**src/rtl/pe_kl_config_ctrl_if.sv**
```systemverilog
// Bundle of descriptor handshake, disarm control and DummyPE key-lock signals.
// Handshake: a descriptor moves when cfg_valid & cfg_ready are both high at a rising
// clk edge; cfg_ready depends on controller state only and the source holds its data until then.
interface pe_kl_config_ctrl_if #(
    parameter int BUS_WIDTH = 8
);
    logic                 cfg_valid;
    logic                 cfg_ready;
    logic [BUS_WIDTH-1:0] cfg_lock;
    logic [BUS_WIDTH-1:0] cfg_key;
    logic                 disarm;
    logic                 kl_type;
    logic [BUS_WIDTH-1:0] kl_data;
    logic                 pe_set;
    logic                 kl_valid;
    logic                 calc_en;
    logic                 done;
    logic                 status_ok;
    logic                 busy;

    modport slave (
        input  cfg_valid, cfg_lock, cfg_key, disarm, kl_valid,
        output cfg_ready, kl_type, kl_data, pe_set, calc_en, done, status_ok, busy
    );

    modport master (
        output cfg_valid, cfg_lock, cfg_key, disarm, kl_valid,
        input  cfg_ready, kl_type, kl_data, pe_set, calc_en, done, status_ok, busy
    );
endinterface

```
**src/rtl/pe_kl_config_ctrl.sv**
```systemverilog
// Programs one lock/key pair into the DummyPE key-lock logic, retries on mismatch,
// and enables the calculation datapath only while the PE reports a match.
module pe_kl_config_ctrl #(
    parameter int BUS_WIDTH  = 8,
    parameter int MATCH_WAIT = 2,
    parameter int MAX_RETRY  = 2
) (
    input  logic                   clk,
    input  logic                   rst,
    pe_kl_config_ctrl_if.slave     bus,
    output logic [2:0]             o_dbg_state
);
    // MAX_RETRY=0 would give a zero-width counter; keep one bit, it simply never counts.
    localparam int RETRY_W = (MAX_RETRY > 0) ? $clog2(MAX_RETRY + 1) : 1;
    localparam int WAIT_W  = $clog2(MATCH_WAIT);
    localparam logic [WAIT_W-1:0]  LAST_WAIT = WAIT_W'(MATCH_WAIT - 1);
    localparam logic [RETRY_W-1:0] RETRY_MAX = RETRY_W'(MAX_RETRY);

    generate
        if (MATCH_WAIT < 2) begin : g_bad_match_wait
            $error("pe_kl_config_ctrl: MATCH_WAIT must be at least 2");
        end
    endgenerate

    typedef enum logic [2:0] {
        S_IDLE  = 3'd0,
        S_LOCK  = 3'd1,
        S_KEY   = 3'd2,
        S_ARMED = 3'd3,
        S_FAIL  = 3'd4
    } state_t;

    state_t               r_state;
    state_t               w_next;
    logic [BUS_WIDTH-1:0] r_lock;
    logic [BUS_WIDTH-1:0] r_key;
    logic [RETRY_W-1:0]   r_retry;
    logic [WAIT_W-1:0]    r_wait;
    logic                 r_done;
    logic                 r_status_ok;

    logic                 w_accept;
    logic                 w_last_key;
    logic                 w_cfg_ready;
    logic                 w_kl_type;
    logic [BUS_WIDTH-1:0] w_kl_data;
    logic                 w_pe_set;
    logic                 w_calc_en;
    logic                 w_busy;

    assign w_accept   = bus.cfg_valid && (r_state == S_IDLE || r_state == S_FAIL);
    assign w_last_key = (r_state == S_KEY) && (r_wait == LAST_WAIT);

    always_comb begin
        w_next      = r_state;
        w_cfg_ready = 1'b0;
        w_kl_type   = 1'b0;
        w_kl_data   = '0;
        w_pe_set    = 1'b0;
        w_calc_en   = 1'b0;
        w_busy      = 1'b0;
        case (r_state)
            S_IDLE: begin
                w_cfg_ready = 1'b1;
                if (w_accept) w_next = S_LOCK;
            end
            S_LOCK: begin
                w_kl_data = r_lock;
                w_pe_set  = 1'b1;
                w_busy    = 1'b1;
                w_next    = S_KEY;
            end
            S_KEY: begin
                w_kl_type = 1'b1;
                w_kl_data = r_key;
                w_busy    = 1'b1;
                if (w_last_key) begin
                    if (bus.kl_valid)          w_next = S_ARMED;
                    else if (r_retry < RETRY_MAX) w_next = S_LOCK;
                    else                       w_next = S_FAIL;
                end
            end
            S_ARMED: begin
                w_kl_type = 1'b1;
                w_kl_data = r_key;
                w_calc_en = bus.kl_valid;
                // Disarm wins over a simultaneous match loss.
                if (bus.disarm)         w_next = S_IDLE;
                else if (!bus.kl_valid) w_next = S_FAIL;
            end
            S_FAIL: begin
                w_cfg_ready = 1'b1;
                if (w_accept)        w_next = S_LOCK;
                else if (bus.disarm) w_next = S_IDLE;
            end
            default: w_next = S_IDLE;
        endcase
    end

    always_ff @(posedge clk) begin
        if (!rst) begin
            r_state     <= S_IDLE;
            r_lock      <= '0;
            r_key       <= '0;
            r_retry     <= '0;
            r_wait      <= '0;
            r_done      <= 1'b0;
            r_status_ok <= 1'b0;
        end else begin
            r_state <= w_next;
            r_done  <= w_last_key && (w_next != S_LOCK);
            r_wait  <= (r_state == S_KEY) ? r_wait + WAIT_W'(1) : '0;
            if (w_accept) begin
                r_lock      <= bus.cfg_lock;
                r_key       <= bus.cfg_key;
                r_retry     <= '0;
                r_status_ok <= 1'b0;
            end else begin
                if (w_last_key && !bus.kl_valid && (r_retry < RETRY_MAX))
                    r_retry <= r_retry + RETRY_W'(1);
                if (w_last_key && bus.kl_valid)
                    r_status_ok <= 1'b1;
                else if (w_next == S_FAIL)
                    r_status_ok <= 1'b0;
            end
        end
    end

    assign bus.cfg_ready = w_cfg_ready;
    assign bus.kl_type   = w_kl_type;
    assign bus.kl_data   = w_kl_data;
    assign bus.pe_set    = w_pe_set;
    assign bus.calc_en   = w_calc_en;
    assign bus.busy      = w_busy;
    assign bus.done      = r_done;
    assign bus.status_ok = r_status_ok;
    assign o_dbg_state   = r_state;
endmodule

```
**src/flat_wrapper.sv**
```systemverilog
// flat-port wrapper written by rule: the top's interface ports become plain ports
module pe_kl_config_ctrl_flat 
#(
    parameter int BUS_WIDTH  = 8,
    parameter int MATCH_WAIT = 2,
    parameter int MAX_RETRY  = 2
)
  (clk, rst, o_dbg_state, bus_cfg_valid, bus_cfg_lock, bus_cfg_key, bus_disarm, bus_kl_valid, bus_cfg_ready, bus_kl_type, bus_kl_data, bus_pe_set, bus_calc_en, bus_done, bus_status_ok, bus_busy);
  pe_kl_config_ctrl_if #(.BUS_WIDTH(BUS_WIDTH)) bus_i ();
  input  logic clk;
  input  logic rst;
  output logic [2:0] o_dbg_state;
  input wire logic [$bits(bus_i.cfg_valid)-1:0] bus_cfg_valid;
  input wire logic [$bits(bus_i.cfg_lock)-1:0] bus_cfg_lock;
  input wire logic [$bits(bus_i.cfg_key)-1:0] bus_cfg_key;
  input wire logic [$bits(bus_i.disarm)-1:0] bus_disarm;
  input wire logic [$bits(bus_i.kl_valid)-1:0] bus_kl_valid;
  output wire logic [$bits(bus_i.cfg_ready)-1:0] bus_cfg_ready;
  output wire logic [$bits(bus_i.kl_type)-1:0] bus_kl_type;
  output wire logic [$bits(bus_i.kl_data)-1:0] bus_kl_data;
  output wire logic [$bits(bus_i.pe_set)-1:0] bus_pe_set;
  output wire logic [$bits(bus_i.calc_en)-1:0] bus_calc_en;
  output wire logic [$bits(bus_i.done)-1:0] bus_done;
  output wire logic [$bits(bus_i.status_ok)-1:0] bus_status_ok;
  output wire logic [$bits(bus_i.busy)-1:0] bus_busy;
  assign bus_i.cfg_valid = bus_cfg_valid;
  assign bus_i.cfg_lock = bus_cfg_lock;
  assign bus_i.cfg_key = bus_cfg_key;
  assign bus_i.disarm = bus_disarm;
  assign bus_i.kl_valid = bus_kl_valid;
  assign bus_cfg_ready = bus_i.cfg_ready;
  assign bus_kl_type = bus_i.kl_type;
  assign bus_kl_data = bus_i.kl_data;
  assign bus_pe_set = bus_i.pe_set;
  assign bus_calc_en = bus_i.calc_en;
  assign bus_done = bus_i.done;
  assign bus_status_ok = bus_i.status_ok;
  assign bus_busy = bus_i.busy;
  pe_kl_config_ctrl #(.BUS_WIDTH(BUS_WIDTH), .MATCH_WAIT(MATCH_WAIT), .MAX_RETRY(MAX_RETRY)) u_core (.clk(clk), .rst(rst), .bus(bus_i), .o_dbg_state(o_dbg_state));
endmodule
```
**config.mk**
```make
export PLATFORM = asap7
export DESIGN_NAME = pe_kl_config_ctrl_flat
export DESIGN_NICKNAME = d
export VERILOG_FILES = /design/src/rtl/pe_kl_config_ctrl_if.sv /design/src/rtl/pe_kl_config_ctrl.sv /design/src/flat_wrapper.sv
export SDC_FILE = /design/constraint.sdc
export NUM_CORES = 1
export LEC_CHECK = 0
export BUFFER_PORTS_ARGS = -buffer_cell BUFx2_ASAP7_75t_R
export CAP_MARGIN = 20
export CORE_AREA = 2 2 9.2 9.4
export CORNER = TC
export CTS_BUF_LIST = BUFx8_ASAP7_75t_R
export DETAILED_ROUTE_END_ITERATION = 12
export DIE_AREA = 0 0 11.2 11.4
export HOLD_SLACK_MARGIN = 10.0
export SLEW_MARGIN = 20
export SYNTH_ARGS = -nofsm -noshare
export SYNTH_HDL_FRONTEND = slang
export SYNTH_SLANG_ARGS = --single-unit
```
**constraint.sdc**
```tcl
# times in ps, capacitances in fF
create_clock -name clk -period 180 [get_ports clk]
set_input_delay 0 -clock clk [delete_from_list [all_inputs] [get_ports clk]]
set_output_delay 0 -clock clk [all_outputs]
set_load 2 [all_outputs]
```
# Yosys cells after proc, flatten, opt, wreduce, memory -nomap -nowiden
# Index checks and enable logic that the tools add are counted.
dict set report word_totals {
  regBits 24
  input_bits 21
  out_inout_bits 18
  word_cells 49
}
dict set report classes {
  addsub 2
  n_lt_le_gt_ge 1
  eq_ne 6
  muxes 17
  bitwise 1
  n_reduce_logical 15
}
# cell count
set op_table {}
lappend op_table {{$mux W3} 8}
lappend op_table {{$pmux W8 S2} 1}
lappend op_table {{$pmux W3 S5} 1}
lappend op_table {{$reduce_or A2 Y1} 4}
lappend op_table {{$mux W1} 7}
lappend op_table {{$eq A3 B2 Y1 const B} 2}
lappend op_table {{$eq A3 B3 Y1 const B} 2}
lappend op_table {{$logic_and A1 B1 Y1} 6}
lappend op_table {{$eq A3 B1 Y1 const B} 1}
lappend op_table {{$logic_not A3 Y1} 1}
lappend op_table {{$ne A3 B1 Y1 const B} 1}
lappend op_table {{$add A2 B1 Y2 const B} 1}
lappend op_table {{$lt A2 B2 Y1 const B} 1}
lappend op_table {{$reduce_and A2 Y1} 1}
lappend op_table {{$reduce_bool A2 Y1} 1}
lappend op_table {{$add A1 B1 Y1 const B} 1}
lappend op_table {{$logic_not A1 Y1} 1}
lappend op_table {{$logic_or A1 B1 Y1} 1}
lappend op_table {{$not A1 Y1} 1}

# Logic depth before layout (Yosys ltp)
# Gate-level depths: netlist (run 1).
dict set report depth {
  ltp_word 8
  depth_mapped 6
  mapped_depth_nobuf 4
}

# Worst setup path before layout (run 1)
# Ideal clock, no wire load.
dict set report synth_timing {
  kind {reg2reg}
  startpoint {register u_core.r_state[0], in the netlist u_core.o_dbg_state[0]}
  endpoint {register u_core.r_status_ok, in the netlist u_core.bus.status_ok}
  setup_time_ps 17.1
  t_arrival_ps 188.0
  slack_ps -25.1
  path_stages_with_launch 7
  path_buffers 2
  period_less_slack_ps 205.1
  cell_sequence {DFFHQNx1 > BUFx6f > NAND3x2 > BUFx12f > AND3x1 > OA21x2 > AO21x2}
}
dict set report synth_between {
  elab_chain_len 7
  elab_cells_between_ends 20
  cone_classes {eq/ne (5); mux (8); reduce/logical (7)}
}
# item line
set synth_rtl {}
lappend synth_rtl {{start, declared} pe_kl_config_ctrl.sv:33} ;# state_t r_state;
lappend synth_rtl {{start signal, assigned} pe_kl_config_ctrl.sv:110} ;# r_state <= w_next;
lappend synth_rtl {{$eq A3 B3 Y1 or $logic_not A3 Y1 (tied branches)} {pe_kl_config_ctrl.sv:51, pe_kl_config_ctrl.sv:62}}
lappend synth_rtl {{$logic_or A1 B1 Y1} pe_kl_config_ctrl.sv:51} ;# assign w_accept = bus.cfg_valid && (r_state == S_IDLE || r_state == S_FAIL);
lappend synth_rtl {{$logic_and A1 B1 Y1} pe_kl_config_ctrl.sv:51}
lappend synth_rtl {{$mux W3 (on tied branches)} {pe_kl_config_ctrl.sv:93, pe_kl_config_ctrl.sv:65}}
lappend synth_rtl {{$pmux W3 S5} pe_kl_config_ctrl.sv:62} ;# case (r_state)
lappend synth_rtl {{$eq A3 B3 Y1} pe_kl_config_ctrl.sv:123} ;# else if (w_next == S_FAIL)
lappend synth_rtl {{$reduce_bool A2 Y1 (no source line)} n/a}
lappend synth_rtl {{end signal, assigned} pe_kl_config_ctrl.sv:108} ;# r_status_ok <= 1'b0;
lappend synth_rtl {{end signal, assigned} pe_kl_config_ctrl.sv:122} ;# r_status_ok <= 1'b1;
lappend synth_rtl {{end signal, assigned} pe_kl_config_ctrl.sv:124} ;# r_status_ok <= 1'b0;
lappend synth_rtl {{end, declared} pe_kl_config_ctrl.sv:40} ;# logic r_status_ok;
# Parallel ways exist; a longest one is shown, timed or not.
# A chain may end at the register's enable or synchronous reset.

# Worst setup path in the final report (run 1)
dict set report layout_timing {
  startpoint {register u_core.r_state[2], in the netlist u_core.o_dbg_state[2]}
  endpoint {output bus_kl_data[0]}
}
dict set report layout_between {
  elab_chain_len 3
  elab_cells_between_ends 5
  cone_classes {eq/ne (3); mux (1); reduce/logical (1)}
}
# item line
set layout_rtl {}
lappend layout_rtl {{$eq A3 B2 Y1} pe_kl_config_ctrl.sv:62}
lappend layout_rtl {{$reduce_or A2 Y1 (no source line)} n/a}
lappend layout_rtl {{$pmux W8 S2 (*)} pe_kl_config_ctrl.sv:62}
lappend layout_rtl {{end, declared} flat_wrapper.sv:20} ;# output wire logic [$bits(bus_i.kl_data)-1:0] bus_kl_data;
# Mark *: on every way between the ends. The rest lies on a longest branch, timed or not.

==> results.json, run 1 <==
{
  "outcome": "finished with violations",
  "violations": "setup timing",
  "syn-num-nets": 144,
  "hold_viol_final": 0,
  "synth-simple-area-share": 0.229,
  "holdWs_ps": 14.5,
  "grt_pass1_wl_um": 802,
  "async_flop_share": 0,
  "overflow": 0,
  "synth_top_cell_by_area": "DFFHQNx1",
  "ys_types": 29,
  "routed-wl-m4_um": 47,
  "vdd_drop_max_v": 0.00521,
  "dr.first_iter.drc_count": 44,
  "worstRegToRegCells": 7,
  "grtUsageTotal": 0.0470,
  "cts_root_buffer": "BUFx8",
  "worst_hold_path.endpoint": "u_core.bus.status_ok",
  "insertion_delay_ps": 46,
  "fill_cells": 271,
  "drt_first_pass_iters": 3,
  "dpl.cell_count": 225,
  "ys_ff_latch": 24,
  "wl_m2_um": 178,
  "power_switching_w": 0.000118,
  "power.density_nw_per_um2": 14700,
  "via_count": 1576,
  "fin_util": 0.593,
  "gp_congestion": 0.536,
  "seq_power_share": 0.424,
  "power_leakage_nw": 32.2,
  "ys_seq_area_frac": 0.400,
  "io_pins": 39,
  "synthXorXnorAreaFrac": 0.00917,
  "finClkSkew_ps": 1.85,
  "power_w": 0.000437,
  "fin_ws_ps": -53.1,
  "syn-cell-area_um2": 17.5,
  "ant_nets": 0,
  "max_freq_ghz": 4.29,
  "pwr-share-comb": 0.335,
  "reg2reg_from": "u_core.o_dbg_state[1]",
  "p_int_w": 0.000319,
  "diodes": 0,
  "grt_pass1_vias": 1671,
  "yosys.area_share.adder": 0,
  "ys_top_cells_by_count": "DFFHQNx1 (24), NAND2x1 (19), OA211x2 (18), INVx1 (10), OAI22x1 (8)",
  "pre_cts_slack_ps": -23.2,
  "coreArea_um2": 50.0,
  "yosysMostFrequentCell": "DFFHQNx1",
  "drv_slew": 0,
  "critical_path_class": "register to primary output",
  "wl_per_cell_um": 1.74,
  "wl_m3_um": 244,
  "timing.slew.headroom": 0.818,
  "synthCells": 123,
  "cap_violations": 0,
  "die_h_um": 11.4,
  "synth_ff_type": "DFFHQNx1",
  "start_util": 0.350,
  "drt_wl_total_um": 489,
  "grt_max_degree": 14,
  "min_path_type": "input port to register",
  "clkPwrFrac": 0.241,
  "r2r_setup_slack_ps": -36,
  "final-setup-viol-count": 39,
  "drcViolationCount": 0,
  "yosys_warnings": 1,
  "critical_path.max_fanout": 5,
  "layout.cells.non_filler": 281,
  "fin_nets": 252,
  "end_kind": "primary output",
  "cts_tree": "built",
  "required_ps": 180,
  "r2r-end": "u_core.bus.status_ok",
  "arrival_ps": 233,
  "yosysTopAreaCellShare": 0.400,
  "final_layout_size_suffix_gt1_frac": 0.694,
  "hp-start": "bus_kl_valid",
  "p_sw_frac": 0.270,
  "syn_area_per_cell_um2": 0.142,
  "rsz0062_at_grt": "yes",
  "post-route-period-util": 1.29,
  "cts_buffers": 3,
  "synth_comb_area_leader": "compound AO/OA/AOI/OAI gates",
  "holdPathStages": 4,
  "vias_per_cell": 5.61,
  "die_w_um": 11.2,
  "clock-sinks": 24,
  "post-route-min-period_ps": 233,
  "synth-compound-area-share": 0.244,
  "dp_hpwl_um": 334,
  "yosys-top-cells-area": "DFFHQNx1 (40%), OA211x2 (12%), NAND2x1 (9.5%)",
  "h-tree-depth": 1,
  "clockBufferDepth": 2,
  "fp-row-count": 26,
  "dieArea_um2": 128,
  "start_kind": "register",
  "worst-slew-pin-transition_ps": 58.1,
  "syn_to_final_growth_pct": 69.6,
  "clk_pin_slew_worst_paths_ps": 17,
  "portBuffers": 38
}
[stage by stage]
stage                     instance area (um2)  TNS (ps)
after detailed placement                 22.8      -337
final                                    29.7     -1102
after floorplan                          17.7      -216
after global routing                     29.7     -1360
after global placement                   22.8      -288
after CTS                                28.9      -947
[cells in the final DEF (no fill, tap or decap), types with 2 or more instances in the layout]
master and count:
AND3x1 3, AND4x1 3, AO21x1 2, AO21x2 2
BUFx12f 3, BUFx2 60, BUFx3 24, BUFx4f 2
BUFx6f 24, BUFx8 3, DFFHQNx1 24, INVx1 7
INVx2 4, NAND2x1 14, NAND2x2 6, OA211x2 18
OA21x2 4, OAI22x1 8, OR3x1 2, OR4x1 3
[worst max-delay path: stages (launching register included)]
cell and delay [ps]:
DFFHQNx1 67, BUFx6f 27, BUFx6f 17, NAND2x2 15, BUFx6f 24, OAI22x1 12, BUFx3 23
[routing by layer]
layer,global-route usage,share of wire
M7,0,0
M6,0,0
M5,0.0147,0.037
M4,0.0262,0.096
M3,0.0965,0.50
M2,0.0909,0.36
[kinds of logic (layout without fill, tap and decap cells)]
group / Yosys count / in the layout
simple gates: 38 / 38
compound gates: 36 / 36
xor+xnor: 1 / 1
buf+inv: 24 / 130
flops: 24 / 24
[cell type report]
| type | count | area [um2] | share of cell area |
|---|---|---|---|
| timing repair buffer | 113 | 11.0 | 0.371 |
| tap | 52 | 1.52 | 0.0511 |
| sequential | 24 | 7.00 | 0.236 |
| inverter | 14 | 0.831 | 0.0280 |
| clock buffer | 3 | 0.525 | 0.0177 |
| multi-input combinational | 75 | 8.81 | 0.297 |
[power groups by stage]
stage	sequential (W)	combinational, W	clock [W]
2_1_floorplan	0.000189	0.0000700	0
3_3_place_gp	0.000190	0.0000953	0
3_5_place_dp	0.000190	0.0000962	0
4_1_cts	0.000185	0.000139	0.000106
5_1_grt	0.000186	0.000152	0.000111
6_report	0.000186	0.000146	0.000105
[state kept, by name, summed over array words and instances, names as in the netlist]
signal	flops
u_core.r_key	8
u_core.r_wait	1
u_core.r_retry	2
u_core.bus.status_ok	1
u_core.r_lock	8
u_core.o_dbg_state	3
u_core.bus.done	1
[worst max path at each step]
stage                                startpoint                   end  slack [ps]  depth (start not counted)
final                     u_core.o_dbg_state[2]        bus_kl_data[0]         -53                          6
after floorplan           u_core.o_dbg_state[0]  u_core.bus.status_ok         -23                          6
after global placement    u_core.o_dbg_state[0]     u_core.r_retry[0]         -21                          4
after detailed placement  u_core.o_dbg_state[0]     u_core.r_retry[0]         -23                          4
after CTS                 u_core.o_dbg_state[2]        bus_kl_data[0]         -53                          6
after global routing      u_core.o_dbg_state[2]        bus_kl_data[2]         -61                          6
[repair_timing]
item                                    in CTS  in global routing
hold buffers                                38                  0
gates cloned                                 2                  0
pin swaps                                   13                 13
endpoints found under the setup margin      38                 39
hold endpoints to repair                    23                  0
setup buffers                                9                  7
resized for setup                           53                  8
(Power assumes the default switching activity.)
==> inputs of run 2 (changes only) <==
HOLD_SLACK_MARGIN = 5.0   (was 10.0)
RECOVER_POWER = 25   (was not set)
==> results.json, run 2 (synthesis results as in run 1) <==
{
  "outcome": "finished with violations",
  "violations": "setup timing",
  "h-tree-depth": 1,
  "arrival_ps": 233,
  "worst-slew-pin-transition_ps": 58.0,
  "critical_path_class": "register to primary output",
  "critical-path-top-cell-by-count": "BUFx6f",
  "grt_busiest_layer": "M3",
  "drv_slew": 0,
  "die_h_um": 11.4,
  "start_kind": "register",
  "clk_pin_slew_worst_paths_ps": 17,
  "m2_usage": 0.0906,
  "fp-row-count": 26,
  "drcViolationCount": 0,
  "cts_buffers": 3,
  "dpl.cell_count": 225,
  "dr.first_iter.drc_count": 42,
  "grtUsageTotal": 0.0463,
  "rsz0062_at_grt": "yes",
  "grt_max_degree": 14,
  "power.density_nw_per_um2": 14900,
  "insertion_delay_ps": 46,
  "end_kind": "primary output",
  "portBuffers": 38,
  "dieArea_um2": 128,
  "via_count": 1583,
  "holdWs_ps": 3.58,
  "cts_tree": "built",
  "die_w_um": 11.2,
  "hold_viol_final": 0,
  "fin_nets": 248,
  "cts_root_buffer": "BUFx8",
  "critPathTopFamily": "buffers and inverters",
  "crit_path_top_delay_cell": "DFFHQNx1",
  "required_ps": 180,
  "timing.slew.headroom": 0.819,
  "final_cell_mix": "BUFx2 (56), BUFx6f (24), BUFx3 (24), DFFHQNx1 (24), OA211x2 (18)",
  "slowest_delay_ps": 58,
  "layout_commonest_cell": "BUFx2",
  "diodes": 0,
  "use_m3": 0.0942,
  "max_freq_ghz": 4.29,
  "clockBufferDepth": 2,
  "dp_hpwl_um": 334,
  "overflow": 0,
  "fin_ws_ps": -53.3,
  "crit_cells": 6,
  "min_path_type": "input port to register",
  "syn_to_final_growth_pct": 67.8,
  "power_leakage_nw": 31.8,
  "vdd_drop_max_v": 0.00511,
  "grt_pass1_wl_um": 792,
  "start_util": 0.350,
  "clock-sinks": 24,
  "coreArea_um2": 50.0,
  "layout.cells.non_filler": 277,
  "cap_violations": 0,
  "wl_per_cell_um": 1.74,
  "vias_per_cell": 5.71,
  "final_layout_size_suffix_gt1_frac": 0.684,
  "grt_pass1_vias": 1643,
  "post-route-period-util": 1.30,
  "fill_cells": 266,
  "post-route-min-period_ps": 233,
  "io_pins": 39,
  "drt_wl_total_um": 482,
  "drt_first_pass_iters": 3,
  "grt_use_m4": 0.0265,
  "holdPathStages": 4,
  "regArea_um2": 7.00,
  "worstRegToRegCells": 7,
  "path_cells": "BUFx6f, INVx6, OR3x1, BUFx6f, OAI22x1, BUFx3",
  "cp_num_buf_inv": 4,
  "multiInputGateArea_um2": 8.79,
  "finClkSkew_ps": 1.92,
  "gp_congestion": 0.536,
  "ant_nets": 0,
  "critical_path.max_fanout": 9,
  "final-setup-viol-count": 39
}
run 2: changes by cell type in the layout (fill, tap and decap cells not counted):
cell    before  now
AO21x1       2    3
BUFx2       60   56
AO21x2       2    1
run 2: stage by stage:
step	utilization	setup TNS, ps	setup slack (ps)	cell area [um2]	power [W]
3_5_place_dp	0.456	-337	-23.2	22.8	0.000286
2_1_floorplan	-	-216	-22.7	17.7	0.000259
3_3_place_gp	0.456	-288	-20.8	22.8	0.000285
4_1_cts	0.572	-947	-52.9	28.6	0.000429
5_1_grt	0.587	-1361	-60.9	29.4	0.000448
6_report	0.587	-1109	-53.3	29.4	0.000436
run 2: per-layer routing:
layer	vias to the layer above	wire length (um)
M7	-	0
M6	0	0
M5	0	16
M4	19	49
M3	77	238
M2	850	176
M1	637	-
run 2: report_power, final:
part           internal [W]  switching [W]
Sequential         0.000174      0.0000112
Combinational     0.0000867      0.0000581
Clock             0.0000571      0.0000487
Total              0.000318       0.000118
run 2: timing repair:
action,in CTS,in global routing
setup endpoints to repair,38,39
pin swaps,13,11
hold buffers,34,0
setup buffers,9,7
hold endpoints to repair,22,0
gates cloned,2,0
gates resized for setup,53,7
run 2: area by class of cell:
| cell class | count | area share |
|---|---|---|
| Sequential cell | 24 | 0.238 |
| Multi-Input combinational cell | 75 | 0.299 |
| Tap cell | 52 | 0.0516 |
| Inverter | 14 | 0.0283 |
| Timing Repair Buffer | 109 | 0.364 |
| Clock buffer | 3 | 0.0179 |
run 2: worst paths after layout:
kind                    startpoint                     to  slack, ps
max          u_core.o_dbg_state[1]         bus_kl_data[5]        -53
min                     bus_disarm  u_core.o_dbg_state[2]          4
max reg2reg  u_core.o_dbg_state[1]   u_core.bus.status_ok        -36
min reg2reg          u_core.r_wait          u_core.r_wait         75
run 2: worst reg2reg max path, stage delays in order, from the launching register on:
cell and delay [ps]:
DFFHQNx1 57, BUFx6f 25, INVx6 10, BUFx6f 16
BUFx6f 15, AND4x1 34, AND4x1 33, AO21x2 17
